[config.mk]
export PLATFORM = ihp-sg13g2
export DESIGN_NAME = fire_conv_sequencer
export DESIGN_NICKNAME = d
export VERILOG_FILES = /design/src/rtl/fire_pkg.sv /design/src/rtl/fire_lat_pipe.sv /design/src/rtl/fire_conv_sequencer.sv
export SDC_FILE = /design/constraint.sdc
export NUM_CORES = 1
export LEC_CHECK = 0
export BUFFER_PORTS_ARGS = -buffer_cell sg13g2_buf_2
export CORE_MARGIN = 22
export CORE_UTILIZATION = 58
export DETAILED_ROUTE_END_ITERATION = 10
export GPL_ROUTABILITY_DRIVEN = 0
export PLACE_DENSITY = 0.82
export SLEW_MARGIN = 5
export SYNTH_ARGS = -nofsm -noshare
export SYNTH_HDL_FRONTEND = slang
export SYNTH_SLANG_ARGS = --single-unit
[constraint.sdc]
create_clock -name clk -period 2.5 [get_ports clk]
set_input_delay 0.75 -clock clk [delete_from_list [all_inputs] [get_ports clk]]
set_output_delay 0.75 -clock clk [all_outputs]
set_load 0.02 [all_outputs]
[src/rtl/fire_pkg.sv]
// Shared types and sizing helpers for the fire-module conv sequencer.
// Holds the sequencer state enum plus tap-count and counter-width helpers.
package fire_pkg;

  typedef enum logic [2:0] {
    IDLE,
    ACCUM,
    DRAIN,
    EMIT,
    DONE
  } fire_seq_state_t;

  function automatic int taps_f(input int kd, input int chin);
    return kd * kd * chin;
  endfunction

  function automatic int cnt_w(input int n);
    return (n <= 2) ? 1 : $clog2(n);
  endfunction

endpackage

[src/rtl/fire_lat_pipe.sv]
// Parameterised 1-bit delay line (LAT register stages, LAT=0 is a wire).
// Ports: clk, rst (async active-low), d_i in, q_o delayed out.
module fire_lat_pipe #(
  parameter int LAT = 1
) (
  input  logic clk,
  input  logic rst,
  input  logic d_i,
  output logic q_o
);

  if (LAT == 0) begin : g_wire
    logic unused_clk_rst;
    assign unused_clk_rst = clk ^ rst;
    assign q_o = d_i;
  end else begin : g_pipe
    logic [LAT-1:0] sr_q;

    always_ff @(posedge clk or negedge rst) begin
      if (!rst) begin
        sr_q <= '0;
      end else begin
        sr_q <= LAT'({sr_q, d_i});
      end
    end

    assign q_o = sr_q[LAT-1];
  end

endmodule

[src/rtl/fire_conv_sequencer.sv]
// Control sequencer for one fire-module conv MAC array: weight-ROM walk,
// MAC enable/clear, ofm strobe, pixel count and finish/feedback handshake.
// Ports: clk, rst (async active-low), start, ifm_valid/ifm_ready,
// rom_addr, mac_en, mac_clr, ofm_valid/ofm_ready, pix_idx, busy,
// ram_feedback, finish.
// Build option FIRE_SEQ_BACKPRESSURE_EN: EMIT waits for ofm_ready;
// otherwise ofm_valid is a one-cycle pulse and ofm_ready is unused.
module fire_conv_sequencer
  import fire_pkg::*;
#(
  parameter  int WOUT       = 8,
  parameter  int CHIN       = 112,
  parameter  int KERNEL_DIM = 3,
  parameter  int ROM_LAT    = 1,
  parameter  int MAC_LAT    = 2,
  localparam int TAPS       = taps_f(KERNEL_DIM, CHIN),
  localparam int NPIX       = WOUT * WOUT,
  localparam int AW         = cnt_w(TAPS),
  localparam int PW         = cnt_w(NPIX + 1),
  localparam int DLAT       = ROM_LAT + MAC_LAT,
  localparam int DW         = cnt_w(DLAT)
) (
  input  logic          clk,
  input  logic          rst,
  input  logic          start,
  input  logic          ifm_valid,
  output logic          ifm_ready,
  output logic [AW-1:0] rom_addr,
  output logic          mac_en,
  output logic          mac_clr,
  output logic          ofm_valid,
  input  logic          ofm_ready,
  output logic [PW-1:0] pix_idx,
  output logic          busy,
  input  logic          ram_feedback,
  output logic          finish
);

  localparam logic [AW-1:0] LAST_TAP = AW'(TAPS - 1);
  localparam logic [PW-1:0] LAST_PIX = PW'(NPIX - 1);
  localparam logic [DW-1:0] DR_INIT  = DW'(DLAT - 1);

  fire_seq_state_t state_q, state_d;
  logic [AW-1:0]   tap_q, tap_d;
  logic [DW-1:0]   drain_q, drain_d;
  logic [PW-1:0]   pix_q, pix_d;
  logic            done_q, done_d;
  logic            fb_q, fb_d;
  logic            clr_q, clr_d;
  logic            ovld_q, ovld_d;
  logic            busy_q, busy_d;
  logic            fin_q, fin_d;
  logic            accept;
  logic            hs;

  assign ifm_ready = (state_q == ACCUM);
  assign accept    = ifm_valid && ifm_ready;

`ifdef FIRE_SEQ_BACKPRESSURE_EN
  assign hs = (state_q == EMIT) && ofm_ready;
`else
  logic unused_ofm_ready;
  assign unused_ofm_ready = ofm_ready;
  assign hs = (state_q == EMIT);
`endif

  always_comb begin
    state_d = state_q;
    tap_d   = tap_q;
    drain_d = drain_q;
    pix_d   = pix_q;
    done_d  = done_q;
    fb_d    = fb_q;
    unique case (state_q)
      IDLE: begin
        if (start) begin
          state_d = ACCUM;
          tap_d   = '0;
          pix_d   = '0;
        end
      end
      ACCUM: begin
        if (accept) begin
          if (tap_q == LAST_TAP) begin
            tap_d   = '0;
            drain_d = DR_INIT;
            state_d = DRAIN;
          end else begin
            tap_d = tap_q + 1'b1;
          end
        end
      end
      DRAIN: begin
        if (drain_q == '0) begin
          state_d = EMIT;
        end else begin
          drain_d = drain_q - 1'b1;
        end
      end
      EMIT: begin
        if (hs) begin
          if (pix_q == LAST_PIX) begin
            pix_d   = '0;
            done_d  = 1'b1;
            state_d = DONE;
          end else begin
            pix_d   = pix_q + 1'b1;
            state_d = ACCUM;
          end
        end
      end
      DONE: begin
        // start beats a same-cycle ram_feedback
        if (start) begin
          state_d = ACCUM;
          done_d  = 1'b0;
          fb_d    = 1'b0;
          tap_d   = '0;
          pix_d   = '0;
        end else if (ram_feedback && done_q) begin
          fb_d = 1'b1;
        end
      end
      default: state_d = IDLE;
    endcase

    busy_d = (state_d == ACCUM) || (state_d == DRAIN) ||
             (state_d == EMIT);
    ovld_d = (state_d == EMIT);
    clr_d  = hs;
    fin_d  = done_d && !fb_d;
  end

  always_ff @(posedge clk or negedge rst) begin
    if (!rst) begin
      state_q <= IDLE;
      tap_q   <= '0;
      drain_q <= '0;
      pix_q   <= '0;
      done_q  <= 1'b0;
      fb_q    <= 1'b0;
      clr_q   <= 1'b0;
      ovld_q  <= 1'b0;
      busy_q  <= 1'b0;
      fin_q   <= 1'b0;
    end else begin
      state_q <= state_d;
      tap_q   <= tap_d;
      drain_q <= drain_d;
      pix_q   <= pix_d;
      done_q  <= done_d;
      fb_q    <= fb_d;
      clr_q   <= clr_d;
      ovld_q  <= ovld_d;
      busy_q  <= busy_d;
      fin_q   <= fin_d;
    end
  end

  // accept strobe lines up with ROM data
  fire_lat_pipe #(
    .LAT (ROM_LAT)
  ) u_en_pipe (
    .clk (clk),
    .rst (rst),
    .d_i (accept),
    .q_o (mac_en)
  );

  assign rom_addr  = tap_q;
  assign mac_clr   = clr_q;
  assign ofm_valid = ovld_q;
  assign pix_idx   = pix_q;
  assign busy      = busy_q;
  assign finish    = fin_q;

endmodule
==> impl_results.md, run 1 <==
* 1st-iter DRT viols at 47
* Cell variety after synth at 24
* Final nets at 187
* Int Power at around 0.00079 W
* Longest Clk Path Bufs at 2
* DR WL/cell at 22.4 um
* Post-Synthesis Cells at approximately 140
* FILL cells at 210
* Hold Buf Count CTS at 0
* Total negative setup slack at 0 ns
* Area grow syn2layout at 13.8%
* CTS resizes at 0
* Max Used Layer: Metal4
* Fraction of layout cells with a size suffix above 1 at 21.4%
* GRT Overall Usage at approximately 5%
* Area share of the largest cell type after synthesis at between 50% and 60%
* Critical Path Source Type: flop
* Clock Tree Root: buf_2
* # Post-CTS Setup Buffers at 0
* HP Start: done_q$_DFF_PN0_
* Number of buffers created by CTS at 9
* Critical path fanouts, max at 7
* VDD IR max at roughly 3400 uV
* Number of global-route vias before repair at between 1,000 and 1,500
* Reg clk slew, reported paths at about 0.050 ns
* H-tree Lvls at 3
* Final WL at 4080 um
* Inst Count DP at 170
* Number of synthesis warnings at 1
* Synth area leader: dfrbpq_1
* Worst setup path class: reg -> out
* DRC errors left at 0
* Design Power at 0.000990 W
* Vias/cell at approximately 6
* Antenna-violating nets left at 0
* Hold endpoint: done_q$_DFF_PN0_
* CTS tree: done
* Max-fanout violation count at 0
* N_diodes at 0
* I/O pin count at 29
* Seq/Total Area, Yosys at between 50% and 60%
* Largest net degree at the start of global routing at 9
* Final setup viols at 0
* Final Skew at ~0.0076 ns
* Hold path cells at 2
* Combinational power share at 11.4%
* DIE WIDTH at 109 um
* Crit end category: output pin
* Initial antenna violation count at 0
* Syn Std Cell Area at between 2000 and 2500 um2
* Insertion delay to the later sink of the worst-skew pair at between 0.2 and 0.25 ns
* Storage element area at around 1400 um2
* Starting Density at between 50% and 60%
* Seq pwr share at between 70% and 80%
* Arrival @ worst endpoint at approximately 1.1 ns
* FF-to-FF setup slack at about 1.3 ns
* Die area at between 10,000 and 15,000 um2
* Maxcap violations at 0
* Synthesized flop and latch total at 29
* Worst-margin pin slew at ~0.28 ns
* PortBufs at 27
* Syn Nets at approximately 150
* Outcome: complete, no violations
* DR WL Metal4 at around 66 um
* Clock Power Share at 17.8%
* Slew headroom at between 80 and 90%
* Footprint of the multi-input gates at between 900 and 1000 um2
* Final non-filler cell total at 182
* Rows at 17
* Hold Crit Class: reg -> reg
* First-pass GRT wire length at roughly 6600 um
* Unrepaired setup endpoints after global routing: no
* Clock sink total at 29
* Final Max Slew Viols at 0
* Die Y at around 110 um
* DP HPWL at approximately 3100 um
* Synth top area cells: dfrbpq_1 (57%), o21ai_1 (7.7%), nand2_1 (5.3%)
* DRT Pass-1 Iters at 4
* Core ar. at 4160 um2
* Top cells by count, synth: dfrbpq_1 (29), o21ai_1 (21), nand2_1 (18), nor2_1 (12), nand3_1 (11)
* Wire length on Metal3 at 1610 um
* NetSw at roughly 0.00020 W
* Register-to-Register Path Depth at 5
* Vias at between 1,000 and 1,500
* Hold Vio Cnt, Final at 0
* Switching part of the total at about 21%
* Power per cell area at between 300 and 400 nW/um2
* FF-to-FF End: drain_q[0]$_DFFE_PN0P_
* CP required at ~1.8 ns
* Post-layout util at 67.5%
* Minimum clock period at approximately 1.8 ns
* Final Cycle Share at roughly 72%
* N_taps at 0
* GR Overflow Total at 0
* WL Metal2 at 2400 um
* Mapped Avg Cell Area at approximately 18 um2
* Top FF cell, synth: dfrbpq_1
* Most common cell in the netlist: dfrbpq_1
* Crit Reg-Reg Startpoint: pix_idx[1]$_DFFE_PN0P_
* Fmax at roughly 550 MHz
* Leak at between 90 and 100 nW
## cell usage in the layout, fill, tap and decap left out, drive strengths merged, types with 5 or more instances in the layout
master and instances:
inv 9, nand2 18, dfrbpq 29, and2 5, nand3 11, o21ai 21
nor2b 6, nor2 12, buf 39, a21oi 5
## state kept, by name (all words and copies together), names as in the netlist
signal / count
rom_addr: 10
fb_q: 1
finish: 1
done_q: 1
busy: 1
drain_q: 2
pix_idx: 7
u_en_pipe.q_o: 1
state_q: 3
ofm_valid: 1
mac_clr: 1
## how the worst max path moves through the flow
stage	startpoint	to
after global placement	ifm_valid	rom_addr[7]$_DFFE_PN0P_
after global routing	state_q[0]$_DFF_PN0_	ifm_ready
after CTS	state_q[0]$_DFF_PN0_	ifm_ready
after detailed placement	ifm_valid	rom_addr[8]$_DFFE_PN0P_
final	state_q[0]$_DFF_PN0_	ifm_ready
after floorplan	ifm_valid	rom_addr[7]$_DFFE_PN0P_
## layer usage
layer | vias to the layer above | global-route usage (%)
Metal5 | - | 0
Metal4 | 0 | 0
Metal3 | 20 | 7.26
Metal2 | 482 | 13.8
Metal1 | 588 | -
## power by group through the flow
| stage | Clock [W] | Sequential (W) | Combinational, W |
|---|---|---|---|
| finish | 0.000176 | 0.000701 | 0.000113 |
| detailed placement | 0 | 0.000710 | 0.000115 |
| global route | 0.000197 | 0.000706 | 0.000125 |
| floorplan | 0 | 0.000728 | 0.0000392 |
| CTS | 0.000180 | 0.000702 | 0.000116 |
| global placement | 0 | 0.000707 | 0.000111 |
## critical path: stages (launching register included)
cell      delay, ns
dfrbpq_1       0.24
nor2b_1        0.17
nand2b_1       0.18
inv_1          0.11
buf_2          0.13
## per-stage QoR
step | hold WS [ns] | instance area [um2] | setup slack [ns]
floorplan | 0.279 | 2470 | 1.07
global placement | 0.294 | 2710 | 0.885
detailed placement | 0.303 | 2710 | 0.874
CTS | 0.318 | 2810 | 0.687
global route | 0.340 | 2810 | 0.609
finish | 0.315 | 2810 | 0.693
## kinds of logic after synthesis
family,Yosys count,synth area share (%)
AND/OR/NAND/NOR,69,24.7
AO/OA/AOI/OAI,30,11.8
flip-flops,29,57.5
buffers and inverters,7,2.50
XOR/XNOR,6,3.52
## final cells by class
class	instances	share of cell area, %
multi-input combinational	105	35.2
clock inverter	3	0.581
inverter	6	1.35
sequential	29	50.5
timing repair buffer	30	9.48
clock buffer	9	2.90
No activity file was read; power rests on OpenSTA's default activity.
==> run 2, diff against run 1 <==
CORE_UTILIZATION = 54   (was 58)
PLACE_DENSITY = 0.77   (was 0.82)
clock period = 1.81 ns   (was 2.5 ns; I/O delays follow)
==> impl_results.md, run 2 (synthesis results as in run 1) <==
* PortBufs at 27
* Reg clk slew, reported paths at 0.04 ns
* VDD IR max at around 2200 uV
* DIE WIDTH at approximately 110 um
* Worst hold margin at approximately 0.31 ns
* Leak at about 110 nW
* Final WL at between 4000 and 5000 um
* Hold Vio Cnt, Final at 0
* Fmax at around 600 MHz
* Insertion delay to the later sink of the worst-skew pair at 0.24 ns
* DP Worst Slack at about 0.4 ns
* Number of global-route vias before repair at approximately 1,100
* Worst path slowest cell: dfrbpq_1
* Power per cell area at between 400 and 500 nW/um2
* GRT Overall Usage at roughly 5.0%
* Starting Density at between 50% and 60%
* N_diodes at 0
* Vias/cell at around 6.2
* Longest Clk Path Bufs at 2
* Total negative setup slack at 0 ns
* CTS resizes at 0
* Final Cycle Share at between 90% and 100%
* Crit end category: output pin
* CP required at approximately 1.3 ns
* DRT Pass-1 Iters at 4
* Die Y at between 100 and 150 um
* Clock Tree Root: buf_2
* Vias at between 1,000 and 1,500
* Unrepaired setup endpoints after global routing: no
* First-pass GRT wire length at 6700 um
* Max-fanout violation count at 0
* Crit path launch: state_q[0]$_DFF_PN0_
* Post-route cell area at 2810 um2
* Core ar. at about 4300 um2
* FILL cells at about 220
* Outcome: complete, no violations
* Most frequent cells in the layout: buf_2 (36), dfrbpq_1 (29), o21ai_1 (21), nand2_1 (18), nor2_1 (12)
* Most common cell after layout, fill and taps aside: buf_2
* End of the critical path: ifm_ready
* Maxcap violations at 0
* H-tree Lvls at 3
* Crit path cell chain: nor2b_1, nand2b_1, inv_1, buf_2
* Area grow syn2layout at 13.8%
* Antenna-violating nets left at 0
* Final Skew at 0.00883 ns
* DP HPWL at 3220 um
* Number of buffers created by CTS at 9
* Arrival @ worst endpoint at roughly 1.1 ns
* Design Power at ~0.0014 W
* DRC errors left at 0
* CTS tree: done
* Final nets at approximately 190
* # Post-CTS Setup Buffers at 0
* Worst setup path class: reg -> out
* 1st-iter DRT viols at 54
* Die area at approximately 12,000 um2
* Crit Reg-Reg Startpoint: pix_idx[0]$_DFFE_PN0P_
* Fraction of layout cells with a size suffix above 1 at between 20% and 30%
* Hold Crit Class: reg -> reg
* FF-to-FF End: drain_q[0]$_DFFE_PN0P_
* GR Overflow Total at 0
* N_taps at 0
* Final Max Slew Viols at 0
* DP Area at 2710 um2
* Final setup viols at 0
* Initial antenna violation count at 0
* Worst-margin pin slew at 0.260 ns
* Clock sink total at 29
* I/O pin count at 29
* DR WL/cell at ~23 um
* Fin worst setup slack at about 0.14 ns
* Rows at 17
* Register-to-Register Path Depth at 5
* Largest net degree at the start of global routing at 9
* Minimum clock period at 1.67 ns
* Hold Buf Count CTS at 0
* FF-to-FF setup slack at 0.57 ns
* Critical path fanouts, max at 7
* Critical Path Source Type: flop
* Slew headroom at 89.6%
* Max reg flops at 10
* Slowest stage delay, CP at approximately 0.24 ns
==> run 2: cell counts in the layout (fill, tap and decap cells not counted) <==
No cell type changed its count.
==> run 2: final cells by class <==
class                   instances  area [um2]  area share [%]
repair buffers                 30         267            9.48
clock inverters                 3        16.3           0.581
multi-input cells             105         989            35.2
flip-flops and latches         29        1420            50.5
clock buffers                   9        81.6            2.90
inverters                       6        38.1            1.35
==> run 2: metrics by stage <==
stage | instances | util [%]
6_report | 182 | 65.1
5_1_grt | 182 | 65.1
4_1_cts | 182 | 65.1
3_5_place_dp | 170 | 62.9
3_3_place_gp | 170 | 62.9
2_1_floorplan | 141 | -
==> run 2: worst min-delay path by stage <==
stage | start | endpoint | slack, ns | cells after the start
3_3_place_gp | done_q$_DFF_PN0_ | done_q$_DFF_PN0_ | 0.29 | 2
4_1_cts | done_q$_DFF_PN0_ | done_q$_DFF_PN0_ | 0.31 | 2
6_report | done_q$_DFF_PN0_ | done_q$_DFF_PN0_ | 0.31 | 2
5_1_grt | done_q$_DFF_PN0_ | done_q$_DFF_PN0_ | 0.32 | 2
3_5_place_dp | done_q$_DFF_PN0_ | done_q$_DFF_PN0_ | 0.30 | 2
2_1_floorplan | done_q$_DFF_PN0_ | done_q$_DFF_PN0_ | 0.28 | 2
==> run 2: metal layers <==
layer | vias up | share of wire (%) | wire (um) | global-route usage (%)
Metal1 | 592 | - | - | -
Metal5 | - | 0 | 0 | 0
Metal2 | 518 | 55 | 2350 | 12.8
Metal4 | 0 | 2.7 | 114 | 0
Metal3 | 23 | 42 | 1790 | 7.99
==> run 2: report_power, final <==
group	internal, W	switching, W
logic	0.0000571	0.0000973
registers	0.000927	0.0000428
clock network	0.000102	0.000139
total	0.00109	0.000279
==> run 2: worst max-delay path: cells and delay by family (launching register included) <==
family                 cells  cell delay [ns]
and+or+nand+nor            2             0.40
buffers and inverters      2             0.25
DFF                        1             0.24
